--- src/rtl/mips_alu_md.sv ---
// Execute-stage ALU with a valid/ready request/response handshake and optional iterative mul/div owning HI/LO.
// Define MIPS_ALU_MULDIV_EN to build the radix-2 multiply/divide unit; without it ops 11-14 return 0 in one cycle.
module mips_alu_md #(
    parameter int W = 32
) (
    input  logic         clk,
    input  logic         rst_n,
    input  logic         req_valid,
    output logic         req_ready,
    input  logic [3:0]   op,
    input  logic [W-1:0] src1,
    input  logic [W-1:0] src2,
    output logic         resp_valid,
    input  logic         resp_ready,
    output logic [W-1:0] result,
    output logic         zero,
    output logic         ovf,
    output logic [W-1:0] hi,
    output logic [W-1:0] lo,
    output logic         busy
);
    localparam int SHW = $clog2(W);

    typedef enum logic [3:0] {
        OP_ADD  = 4'd0,  OP_SUB   = 4'd1,  OP_AND  = 4'd2,  OP_OR   = 4'd3,
        OP_XOR  = 4'd4,  OP_NOR   = 4'd5,  OP_SLT  = 4'd6,  OP_SLTU = 4'd7,
        OP_SLL  = 4'd8,  OP_SRL   = 4'd9,  OP_SRA  = 4'd10, OP_MULT = 4'd11,
        OP_MULTU = 4'd12, OP_DIV  = 4'd13, OP_DIVU = 4'd14, OP_RSVD = 4'd15
    } op_e;

    typedef enum logic [1:0] {
        S_IDLE,
        S_RESP
`ifdef MIPS_ALU_MULDIV_EN
        , S_ITER
`endif
    } state_e;

    state_e         r_state;
    logic [W-1:0]   r_result;
    logic           r_zero;
    logic           r_ovf;

    op_e            w_op;
    logic           w_accept;
    logic [SHW-1:0] w_shamt;
    logic [W-1:0]   w_sum;
    logic [W-1:0]   w_diff;
    logic [W-1:0]   w_alu_res;
    logic           w_alu_ovf;

    assign w_op     = op_e'(op);
    assign w_shamt  = src2[SHW-1:0];
    assign w_sum    = src1 + src2;
    assign w_diff   = src1 - src2;

    assign req_ready  = (r_state == S_IDLE) || ((r_state == S_RESP) && resp_ready);
    assign w_accept   = req_valid && req_ready;
    assign resp_valid = (r_state == S_RESP);
    assign result     = r_result;
    assign zero       = r_zero;
    assign ovf        = r_ovf;

    always_comb begin
        // NOTE: defaults first so every path assigns both outputs; a missing branch would otherwise infer a latch.
        w_alu_res = '0;
        w_alu_ovf = 1'b0;
        case (w_op)
            OP_ADD: begin
                w_alu_res = w_sum;
                w_alu_ovf = (src1[W-1] == src2[W-1]) && (w_sum[W-1] != src1[W-1]);
            end
            OP_SUB: begin
                w_alu_res = w_diff;
                w_alu_ovf = (src1[W-1] != src2[W-1]) && (w_diff[W-1] != src1[W-1]);
            end
            OP_AND:  w_alu_res = src1 & src2;
            OP_OR:   w_alu_res = src1 | src2;
            OP_XOR:  w_alu_res = src1 ^ src2;
            OP_NOR:  w_alu_res = ~(src1 | src2);
            OP_SLT:  w_alu_res = {{(W-1){1'b0}}, ($signed(src1) < $signed(src2))};
            OP_SLTU: w_alu_res = {{(W-1){1'b0}}, (src1 < src2)};
            OP_SLL:  w_alu_res = src1 << w_shamt;
            OP_SRL:  w_alu_res = src1 >> w_shamt;
            OP_SRA:  w_alu_res = $signed(src1) >>> w_shamt;
            default: ;
        endcase
    end

`ifdef MIPS_ALU_MULDIV_EN
    localparam logic [SHW:0] CNT_INIT = (SHW+1)'(W);
    localparam logic [SHW:0] CNT_ONE  = (SHW+1)'(1);

    // r_wa: product high / partial remainder; r_wb: multiplier / dividend shifting into quotient.
    logic [SHW:0]   r_cnt;
    logic [W-1:0]   r_wa;
    logic [W-1:0]   r_wb;
    logic [W-1:0]   r_opb;
    logic [W-1:0]   r_src1;
    logic [W-1:0]   r_hi;
    logic [W-1:0]   r_lo;
    logic           r_is_div;
    logic           r_neg_res;
    logic           r_neg_rem;
    logic           r_dz;

    logic           w_md_op;
    logic           w_signed_md;
    logic [W-1:0]   w_abs1;
    logic [W-1:0]   w_abs2;
    logic [W:0]     w_msum;
    logic [W:0]     w_shift;
    logic [W:0]     w_ddiff;
    logic [W-1:0]   w_nxt_wa;
    logic [W-1:0]   w_nxt_wb;
    logic [2*W-1:0] w_prod;
    logic [W-1:0]   w_fin_hi;
    logic [W-1:0]   w_fin_lo;

    assign w_md_op     = (w_op == OP_MULT) || (w_op == OP_MULTU) || (w_op == OP_DIV) || (w_op == OP_DIVU);
    assign w_signed_md = (w_op == OP_MULT) || (w_op == OP_DIV);
    assign w_abs1      = (w_signed_md && src1[W-1]) ? -src1 : src1;
    assign w_abs2      = (w_signed_md && src2[W-1]) ? -src2 : src2;

    // Magnitudes iterate unsigned; signs are re-applied on the final step.
    assign w_msum   = {1'b0, r_wa} + (r_wb[0] ? {1'b0, r_opb} : '0);
    assign w_shift  = {r_wa, r_wb[W-1]};
    assign w_ddiff  = w_shift - {1'b0, r_opb};
    assign w_nxt_wa = r_is_div ? (w_ddiff[W] ? w_shift[W-1:0] : w_ddiff[W-1:0]) : w_msum[W:1];
    assign w_nxt_wb = r_is_div ? {r_wb[W-2:0], ~w_ddiff[W]} : {w_msum[0], r_wb[W-1:1]};
    assign w_prod   = r_neg_res ? -{w_nxt_wa, w_nxt_wb} : {w_nxt_wa, w_nxt_wb};

    always_comb begin
        w_fin_hi = w_prod[2*W-1:W];
        w_fin_lo = w_prod[W-1:0];
        if (r_is_div) begin
            if (r_dz) begin
                w_fin_hi = r_src1;
                w_fin_lo = '1;
            end else begin
                w_fin_hi = r_neg_rem ? -w_nxt_wa : w_nxt_wa;
                w_fin_lo = r_neg_res ? -w_nxt_wb : w_nxt_wb;
            end
        end
    end

    assign busy = (r_state == S_ITER);
    assign hi   = r_hi;
    assign lo   = r_lo;
`else
    assign busy = 1'b0;
    assign hi   = '0;
    assign lo   = '0;
`endif

    // NOTE: all state updates use non-blocking assignments so every register samples pre-edge values.
    always_ff @(posedge clk or negedge rst_n) begin
        if (!rst_n) begin
            r_state  <= S_IDLE;
            r_result <= '0;
            r_zero   <= 1'b0;
            r_ovf    <= 1'b0;
`ifdef MIPS_ALU_MULDIV_EN
            r_cnt     <= '0;
            r_wa      <= '0;
            r_wb      <= '0;
            r_opb     <= '0;
            r_src1    <= '0;
            r_hi      <= '0;
            r_lo      <= '0;
            r_is_div  <= 1'b0;
            r_neg_res <= 1'b0;
            r_neg_rem <= 1'b0;
            r_dz      <= 1'b0;
`endif
        end else begin
            case (r_state)
`ifdef MIPS_ALU_MULDIV_EN
                S_ITER: begin
                    r_wa  <= w_nxt_wa;
                    r_wb  <= w_nxt_wb;
                    r_cnt <= r_cnt - CNT_ONE;
                    if (r_cnt == CNT_ONE) begin
                        r_hi     <= w_fin_hi;
                        r_lo     <= w_fin_lo;
                        r_result <= w_fin_lo;
                        r_zero   <= (w_fin_lo == '0);
                        r_ovf    <= 1'b0;
                        r_state  <= S_RESP;
                    end
                end
`endif
                default: begin
                    if (w_accept) begin
`ifdef MIPS_ALU_MULDIV_EN
                        if (w_md_op) begin
                            r_state   <= S_ITER;
                            r_cnt     <= CNT_INIT;
                            r_wa      <= '0;
                            r_wb      <= w_abs1;
                            r_opb     <= w_abs2;
                            r_src1    <= src1;
                            r_is_div  <= (w_op == OP_DIV) || (w_op == OP_DIVU);
                            r_neg_res <= w_signed_md && (src1[W-1] ^ src2[W-1]);
                            r_neg_rem <= w_signed_md && src1[W-1];
                            r_dz      <= (src2 == '0);
                        end else
`endif
                        begin
                            r_state  <= S_RESP;
                            r_result <= w_alu_res;
                            r_zero   <= (w_alu_res == '0);
                            r_ovf    <= w_alu_ovf;
                        end
                    end else if ((r_state == S_RESP) && resp_ready) begin
                        r_state <= S_IDLE;
                    end
                end
            endcase
        end
    end

endmodule

--- config.mk ---
export PLATFORM = ihp-sg13g2
export DESIGN_NAME = mips_alu_md
export DESIGN_NICKNAME = d
export VERILOG_FILES = /design/src/rtl/mips_alu_md.sv
export SDC_FILE = /design/constraint.sdc
export NUM_CORES = 1
export LEC_CHECK = 0
export BUFFER_PORTS_ARGS = -buffer_cell sg13g2_buf_2
export CAP_MARGIN = 20
export CORE_AREA = 18 18 188 258
export CTS_CLUSTER_SIZE = 8
export DETAILED_ROUTE_END_ITERATION = 10
export DIE_AREA = 0 0 206 276
export GPL_TIMING_DRIVEN = 0
export PLACE_DENSITY = 0.81
export SETUP_SLACK_MARGIN = 0.02
export SLEW_MARGIN = 20
export SYNTH_ARGS = -nofsm -noshare
export SYNTH_HDL_FRONTEND = slang
export SYNTH_SLANG_ARGS = --single-unit
--- constraint.sdc ---
create_clock -name clk -period 5.8 [get_ports clk]
set_input_delay 0.58 -clock clk [delete_from_list [all_inputs] [get_ports clk]]
set_output_delay 0.58 -clock clk [all_outputs]
set_load 0.05 [all_outputs]
== Word-level counts from Yosys, hierarchy flattened ==
Cells that the tools add are included.

* $add $sub $neg: 2
* Order comparisons: 2
* Eq/ne operators: 15
* Shift-type cells: 3
* Muxes and demuxes: 4
* Bitwise logic cells: 4
* Reduce and logical (&&, ||, !) cells: 9

{| class="wikitable"
|+ Operator list
! operator !! number
|-
| case mux 32 bit (11 select lines) || 1
|-
| < comparator 32 bit || 2
|-
| adder 32 bit || 1
|-
| bitwise AND 32 bit || 1
|-
| logical NOT 32 bit || 1
|-
| NOT 32 bit || 1
|-
| bitwise OR 32 bit || 1
|-
| << shifter 32 x 5 -> 32 bit || 1
|-
| right shift 32 x 5 -> 32 bit || 1
|-
| >>> shifter 32 x 5 -> 32 bit || 1
|-
| subtractor 32 bit || 1
|-
| XOR 32 bit || 1
|-
| == test 4 x 3 -> 1 bit (second input constant) || 4
|-
| == test 4 bit (second input constant) || 3
|-
| == test 4 x 2 -> 1 bit (second input constant) || 2
|-
| == test 4 x 1 -> 1 bit (second input constant) || 1
|-
| logical AND 1 bit || 4
|-
| logical NOT 4 bit || 1
|-
| 2-to-1 mux 2 bit || 2
|-
| != test 1 bit || 3
|-
| == test 2 x 1 -> 1 bit (second input constant) || 1
|-
| logical NOT 2 bit || 1
|-
| case mux 1 bit (2 select lines) || 1
|-
| nonzero test 2 bit || 1
|-
| 2 further kinds || 2
|}

* Register bits after elaboration: 36
* Input port bits: 72

== Longest topological paths before layout ==
Gate-level depths: netlist of run 1.

* Depth after elaboration: 5
* Depth in mapped cells: 22
* Mapped depth without buffers: 15

== Least setup slack after synthesis of run 1 ==
OpenSTA, ideal clock, no wires.

* Path type: input to register
* Start: in src1[1]
* End: reg r_zero, in the netlist zero
* Library setup time: 118 ps
* Arrival: 2865 ps
* Required time: 5682 ps
* Setup slack: 2818 ps
* Cell stages on the path: 20
* Path through: buf_4 nand3_1 a221oi_1 buf_2 nand2_2 a21o_1 buf_1 a21o_1 buf_4 a21o_2 buf_8 a21o_1 buf_8 a221oi_1 nor4_2 a21o_2 a21oi_2 mux2_1 a221oi_1 a21o_1

* Word-level cells in the longest chain between the ends: 4

{| class="wikitable"
|+ Ends and longest elaborated chain
! item !! RTL line !! text
|-
| from (decl) || 11 || <nowiki>input logic [W-1:0] src1,</nowiki>
|-
| parallel branches: the longest is 2 deep, another holds subtractor 32 bit || - ||
|-
| case mux 32 bit (11 select lines) (*) || 68 || <nowiki>case (w_op)</nowiki>
|-
| logical NOT 32 bit (*) || 212 || <nowiki>r_zero <= (w_alu_res == '0);</nowiki>
|-
| to (signal assigned) || 212 ||
|-
| to (decl) || 41 || <nowiki>logic r_zero;</nowiki>
|}

Every way passes the cells marked *.
A chain may end at the register's enable or synchronous reset.

== Worst setup path after layout of run 1 ==
* Start: in src2[0]
* End: reg r_zero, in the netlist zero

* Word-level cells in the longest chain between the ends: 4

{| class="wikitable"
|+ Ends and longest elaborated chain
! item !! RTL line !! text
|-
| from (decl) || 12 || <nowiki>input logic [W-1:0] src2,</nowiki>
|-
| parallel branches: the longest is 2 deep, another holds subtractor 32 bit || - ||
|-
| case mux 32 bit (11 select lines) (*) || 68 ||
|-
| logical NOT 32 bit (*) || 212 ||
|}

Marks and branches as above.

==> flow_summary.yaml, run 1 <==
power:
  power.internal_uw: 806
  power.leakage_uw: 1.25
  p_switching_uw: 618
  swShare: 0.434
  irDropWorstVdd_mv: 3.50
  power.combinational.fraction: 0.593
  clock_power_share: 0.131
  power_frac_seq: 0.276
  power_density_mw_per_mm2: 64.7
  total_design_power_uw: 1430
sta:
  worstMarginPinSlew_ns: 0.512
  fin_ws_ns: 0.818
  drv_fanout: 0
  relSlewSlack: 0.796
  max_clock_freq_mhz: 201
  final_hold_viol_count: 0
  timing.final.max_slew_violations: 0
  setup_violations: 0
  grt_setup_unrepaired: "false"
  setup-tns-final_ns: 0
  finalClockSkew_ns: 0.00215
  fin_crit_ns: 4.98
  timing.final.crit_share: 0.859
global_route:
  grt_util_all_layers: 0.162
  global_route.overflow_total: 0
  first_pass_grt_wire_length_mm: 103
  maximum_number_of_pins_on_one_net_before_global_route_repair: 9
  number_of_antenna_violations_at_the_first_check_in_global_routing: 0
  first_global_vias: 13500
placement:
  place_area_mm2: 0.0218
  hpwl_mm: 60.4
  port_buffers: 47
  place_worst_setup_slack_ns: 0.704
  place.gp.congestion: 0.803
detailed_routing:
  metal3WireLength_mm: 27.6
  drt_first_pass_iters: 5
  wl_mm: 71.2
  ant_nets: 0
  vias_per_cell: 7.48
  drc_errors: 0
  detailroute.via_count: 14800
  metal4_wirelength_mm: 15.8
  detail_route.wirelength.metal2_mm: 27.1
  avgRoutedWirePerCell_um: 36.0
  first_iter_violations: 2013
logic_synthesis:
  gate_count_after_technology_mapping: 1706
  register_bit_total_from_synthesis: 35
  yosys.area.top_type: "sg13g2_mux4_1"
  synth.distinct_cells: 39
  postSynth.topFlopCell: "sg13g2_dfrbpq_1"
  synth_warn: 1
  synth_area_per_cell_um2: 11.6
  synth_top_cell_area_share: 0.111
  synthesized_cell_area_mm2: 0.0198
  ranking_of_synthesized_cells_by_area: "sg13g2_mux4_1 11%, sg13g2_o21ai_1 9.2%, sg13g2_dfrbpq_1 8.6%"
  synth_seq_area_share: 0.0864
clock_network:
  cts-root-buf: "sg13g2_buf_8"
  cts-hold-fix-buffers: 0
  cts_resized: 0
  tritoncts.num_buffers: 9
  clock_latency_ns: 0.17
  cts.path.max_buffers: 2
  h-tree-depth: 3
  cts_setup_buffers: 0
  clk_transition_reported_paths_ns: 0.03
  cts_sinks: 35
  clock_tree_from_tritoncts: "done"
setup_path:
  worst-path-max-fanout: 8
  cp-end-kind: "flop"
  timing.setup.critical_path_class: "in -> reg"
  critPathRequiredTime_ns: 5.85
  worstSetupStartpointType: "primary input"
  worstPathArrival_ns: 5.03
die:
  initial_utilization: 0.492
  dieWidth_um: 206
  ios: 173
  tapCellCount: 0
  dieArea_mm2: 0.0569
  num_rows: 63
  core_region_area_mm2: 0.0404
  die_y_um: 276
final_layout:
  area.growth.synth_to_final_pct: 11.0
  multi_input_comb_area_mm2: 0.0152
  drive_above_1_share: 0.0769
  num-nets-final: 2046
  seq_area_mm2: 0.00171
  layout.filler_cells: 2429
  layout.cell_area.non_filler_mm2: 0.0220
  diodes: 0
min_path:
  min-delay-path-class: "reg -> reg"
run_status:
  run_status: "completed"
flow_run:
  drv_cap: 0
## placed cells by master, fill, tap and decap left out, types with 30 or more instances in the layout
cell	n
sg13g2_nand4_1	30
sg13g2_a221oi_1	45
sg13g2_inv_1	58
sg13g2_xnor2_1	47
sg13g2_a21oi_1	112
sg13g2_nand2_1	172
sg13g2_nor3_1	40
sg13g2_a22oi_1	54
sg13g2_nand2b_1	39
sg13g2_mux2_1	87
sg13g2_and2_1	39
sg13g2_o21ai_1	201
sg13g2_dfrbpq_1	35
sg13g2_xor2_1	36
sg13g2_nor2_1	130
sg13g2_buf_2	88
sg13g2_nor2b_1	40
sg13g2_a21o_1	41
sg13g2_tielo	65
sg13g2_mux4_1	58
sg13g2_nand3_1	56
sg13g2_buf_1	367
## through the flow
| stage | std cells | hold slack (ns) | util |
|---|---|---|---|
| 2_1_floorplan | 1770 | 0.408 | - |
| 3_3_place_gp | 1817 | 0.273 | 0.514 |
| 3_5_place_dp | 1963 | 0.275 | 0.540 |
| 4_1_cts | 1977 | 0.282 | 0.546 |
| 5_1_grt | 1977 | 0.293 | 0.546 |
| 6_report | 1977 | 0.280 | 0.546 |
## power groups by stage
stage               Sequential (uW)  Clock, uW  Combinational (uW)
floorplan                       465          0                 521
global placement                395          0                 769
detailed placement              396          0                 814
CTS                             394        188                 817
global route                    397        195                 890
finish                          394        186                 845
## cells by family after synthesis
kind of cell,count (synthesis),share of synthesized area
other,1,0.000366
and+or+nand+nor,629,0.276
AOI/OAI and AO/OA,461,0.238
DFF,35,0.0864
xor gates and xnor gates,83,0.0607
buffers and inverters,352,0.148
muxes,145,0.191
## Yosys cell counts (2+ instances only)
master and n:
sg13g2_a21o_1 41, sg13g2_a21o_2 3, sg13g2_a21oi_1 112, sg13g2_a21oi_2 5, sg13g2_a221oi_1 45, sg13g2_a22oi_1 54, sg13g2_and2_1 39, sg13g2_and3_1 10
sg13g2_and4_1 7, sg13g2_buf_1 221, sg13g2_buf_2 41, sg13g2_buf_4 19, sg13g2_buf_8 14, sg13g2_dfrbpq_1 35, sg13g2_inv_1 53, sg13g2_inv_2 3
sg13g2_mux2_1 87, sg13g2_mux4_1 58, sg13g2_nand2_1 172, sg13g2_nand2_2 2, sg13g2_nand2b_1 39, sg13g2_nand3_1 56, sg13g2_nand3b_1 4, sg13g2_nand4_1 30
sg13g2_nor2_1 130, sg13g2_nor2b_1 40, sg13g2_nor3_1 40, sg13g2_nor3_2 3, sg13g2_nor4_1 23, sg13g2_nor4_2 4, sg13g2_o21ai_1 201, sg13g2_or2_1 19
sg13g2_or3_1 6, sg13g2_or4_1 4, sg13g2_xnor2_1 47, sg13g2_xor2_1 36
## final timing paths
kind,from,slack (ns),depth (start not counted),endpoint
setup / recovery,src2[0],0.82,21,zero$_DFFE_PN0P_
hold / removal,result[1]$_DFFE_PN0P_,0.28,2,result[1]$_DFFE_PN0P_
setup reg to reg,r_state[0]$_DFFE_PN0P_,3.06,16,zero$_DFFE_PN0P_
hold reg to reg,result[1]$_DFFE_PN0P_,0.28,2,result[1]$_DFFE_PN0P_
max in group asynchronous,rst_n,4.53,4,result[15]$_DFFE_PN0P_
min in group asynchronous,rst_n,0.71,2,result[29]$_DFFE_PN0P_
## state kept, by name, indices dropped and copies added (netlist names)
signal,cells
ovf,1
r_state,1
result,32
zero,1
## routing by layer
layer   vias to the layer above  share of wire  track usage
Metal5                        -          0.010      0.00130
Metal4                      156           0.22       0.0788
Metal3                     1473           0.39        0.223
Metal2                     6646           0.38        0.370
Metal1                     6511              -            -
## critical path, cell delays in order
cell and delay, ns:
sg13g2_buf_8 0.05, sg13g2_buf_2 0.14, sg13g2_buf_1 0.29, sg13g2_buf_4 0.20, sg13g2_buf_1 0.33, sg13g2_buf_4 0.24, sg13g2_buf_1 0.32, sg13g2_o21ai_1 0.13
sg13g2_a22oi_1 0.13, sg13g2_a21oi_1 0.13, sg13g2_a21oi_1 0.15, sg13g2_o21ai_1 0.08, sg13g2_a221oi_1 0.44, sg13g2_nand4_1 0.47, sg13g2_nor4_1 0.23, sg13g2_nand4_1 0.15
sg13g2_nor4_1 0.28, sg13g2_nand4_1 0.25, sg13g2_nor3_1 0.12, sg13g2_and4_1 0.19, sg13g2_a21o_1 0.11
## cell type report
cell class / instances / area share
inverters: 56 / 0.0141
multi-input cells: 1318 / 0.689
plain buffers: 296 / 0.119
tie cells: 65 / 0.0214
flip-flops and latches: 35 / 0.0778
clock buffers: 9 / 0.00964
clock inverters: 5 / 0.00124
repair buffers: 193 / 0.0675
(Power assumes the default switching activity.)
==> run 2: changes to the inputs <==
--- a/config.mk
+++ b/config.mk
@@ -8,6 +8,7 @@
 export BUFFER_PORTS_ARGS = -buffer_cell sg13g2_buf_2
 export CAP_MARGIN = 20
 export CORE_AREA = 18 18 188 258
+export CTS_BUF_LIST = sg13g2_buf_4
 export CTS_CLUSTER_SIZE = 8
 export DETAILED_ROUTE_END_ITERATION = 10
 export DIE_AREA = 0 0 206 276
==> constraint.sdc (replaced) <==
create_clock -name clk -period 5.2 [get_ports clk]
set_input_delay 0.52 -clock clk [delete_from_list [all_inputs] [get_ports clk]]
set_output_delay 0.52 -clock clk [all_outputs]
set_load 0.05 [all_outputs]
==> run 2 against run 1 <==
Effect of this change:
- power grew 6.0%
- non-clock buffer count is the same
- register-to-register slack lost 0.57 ns
- global-route usage is essentially flat
- final cell count is the same
- sequential cell count is the same
- via count grew 0.17%
- combinational power grew 11%
==> flow_summary.yaml, run 2 (synthesized netlist as in run 1, its figures left out) <==
setup_path:
  timing.rr.start: "r_state[0]$_DFFE_PN0P_"
  master_of_the_slowest_instance_on_the_critical_path: "sg13g2_nand4_1"
  worstSetupStartpoint: "src2[0]"
  timing.setup.critical_path_class: "in -> reg"
  cp-end-kind: "flop"
  critical_path.max_stage_delay_ns: 0.49
  worstSetupStartpointType: "primary input"
  worstPathArrival_ns: 4.94
  worst-path-max-fanout: 8
  cp_cell_sequence: "buf_8 -> buf_2 -> buf_1 -> buf_4 -> buf_1 -> buf_4 -> buf_1 -> o21ai_1 -> a22oi_1 -> a21oi_1 -> a21oi_1 -> o21ai_1 -> a221oi_1 -> nand4_1 -> nor4_1 -> nand4_1 -> nor4_1 -> nand4_1 -> nor3_1 -> and4_1 -> a21o_1"
  critPathRequiredTime_ns: 5.30
placement:
  hpwl_mm: 60.4
  place.detailed.instances: 1963
  port_buffers: 47
  place.gp.congestion: 0.803
die:
  dieWidth_um: 206
  tapCellCount: 0
  ios: 173
  initial_utilization: 0.492
  num_rows: 63
  dieArea_mm2: 0.0569
  core_region_area_mm2: 0.0404
  die_y_um: 276
power:
  clock_power_share: 0.087
  power_density_mw_per_mm2: 68.9
  p_switching_uw: 676
  power.combinational.fraction: 0.623
  power.internal_uw: 834
  irDropWorstVdd_mv: 3.33
  power_frac_seq: 0.290
  swShare: 0.447
  total_design_power_uw: 1510
  power.leakage_uw: 1.25
clock_network:
  h-tree-depth: 3
  clock_tree_from_tritoncts: "done"
  clk_transition_reported_paths_ns: 0.04
  cts_resized: 0
  cts_sinks: 35
  cts_setup_buffers: 0
  cts.path.max_buffers: 2
  tritoncts.num_buffers: 9
  cts-root-buf: "sg13g2_buf_4"
  clock_latency_ns: 0.22
  cts-hold-fix-buffers: 0
global_route:
  first_global_vias: 13500
  grt_util_all_layers: 0.162
  number_of_antenna_violations_at_the_first_check_in_global_routing: 0
  first_pass_grt_wire_length_mm: 103
  maximum_number_of_pins_on_one_net_before_global_route_repair: 9
  global_route.overflow_total: 0
detailed_routing:
  first_iter_violations: 1947
  drc_errors: 0
  avgRoutedWirePerCell_um: 36.0
  detailroute.via_count: 14800
  ant_nets: 0
  drt_first_pass_iters: 5
  wl_mm: 71.1
  vias_per_cell: 7.49
sta:
  timing.final.crit_share: 0.931
  setup_violations: 0
  drv_fanout: 0
  max_clock_freq_mhz: 206
  final_hold_viol_count: 0
  setup-tns-final_ns: 0
  timing.final.max_slew_violations: 0
  worstMarginPinSlew_ns: 0.512
  fin_crit_ns: 4.84
  grt_setup_unrepaired: "false"
  finalClockSkew_ns: 0.00404
  relSlewSlack: 0.796
min_path:
  min-delay-path-class: "reg -> reg"
  worst_hold_startpoint: "result[29]$_DFFE_PN0P_"
final_layout:
  finish.utilization: 0.544
  most-common-layout-cells: "367 x sg13g2_buf_1, 201 x sg13g2_o21ai_1, 172 x sg13g2_nand2_1, 130 x sg13g2_nor2_1, 112 x sg13g2_a21oi_1"
  max_reg_flops: 32
  diodes: 0
  finish.cell_count_without_fillers: 1977
  most_common_library_cell_in_the_layout_ignoring_fill_and_taps: "sg13g2_buf_1"
  layout.filler_cells: 2440
  num-nets-final: 2046
  area.growth.synth_to_final_pct: 10.6
  drive_above_1_share: 0.0769
flow_run:
  drv_cap: 0
run_status:
  run_status: "completed"
run 2: area by class of cell:
type	instances	area [um2]	area share
buffer	296	2630	0.120
clock buffer	9	131	0.00595
clock inverter	5	27.2	0.00124
inverter	56	310	0.0141
multi-input combinational	1318	15200	0.692
sequential	35	1710	0.0781
tie	65	472	0.0215
timing repair buffer	193	1490	0.0677
run 2: final timing paths:
path / end / slack, ns / cells after the start
max: zero$_DFFE_PN0P_ / 0.36 / 21
min in group asynchronous: result[29]$_DFFE_PN0P_ / 0.60 / 2
max in group asynchronous: zero$_DFFE_PN0P_ / 4.02 / 4
min: result[29]$_DFFE_PN0P_ / 0.28 / 2
min reg2reg: result[29]$_DFFE_PN0P_ / 0.28 / 2
max reg2reg: zero$_DFFE_PN0P_ / 2.49 / 16
run 2: power by group through the flow:
stage          Sequential, uW  Combinational, uW  Clock [uW]
6_report                  438                941         132
5_1_grt                   442                992         141
4_1_cts                   438                911         132
3_5_place_dp              442                908           0
3_3_place_gp              440                858           0
2_1_floorplan             518                581           0
run 2: per-layer routing:
layer	share of wire	vias up	GRT usage	routed length, um
Metal1	-	6511	-	-
Metal5	0.012	-	0.00130	840
Metal4	0.23	143	0.0797	16300
Metal3	0.39	1549	0.223	27400
Metal2	0.37	6608	0.368	26500
run 2: metrics by stage:
step	hold WS [ns]	area [um2]	worst slack [ns]
finish	0.284	21900	0.357
global route	0.298	21900	0.0922
CTS	0.286	21900	0.385
detailed placement	0.275	21800	0.164
global placement	0.273	20700	0.995
floorplan	0.408	20300	2.28
run 2: critical path: cells and delay by family:
| kind | cells | cell delay, ns |
|---|---|---|
| simple gates | 7 | 1.67 |
| buf+inv | 7 | 1.57 |
| compound gates | 7 | 1.18 |
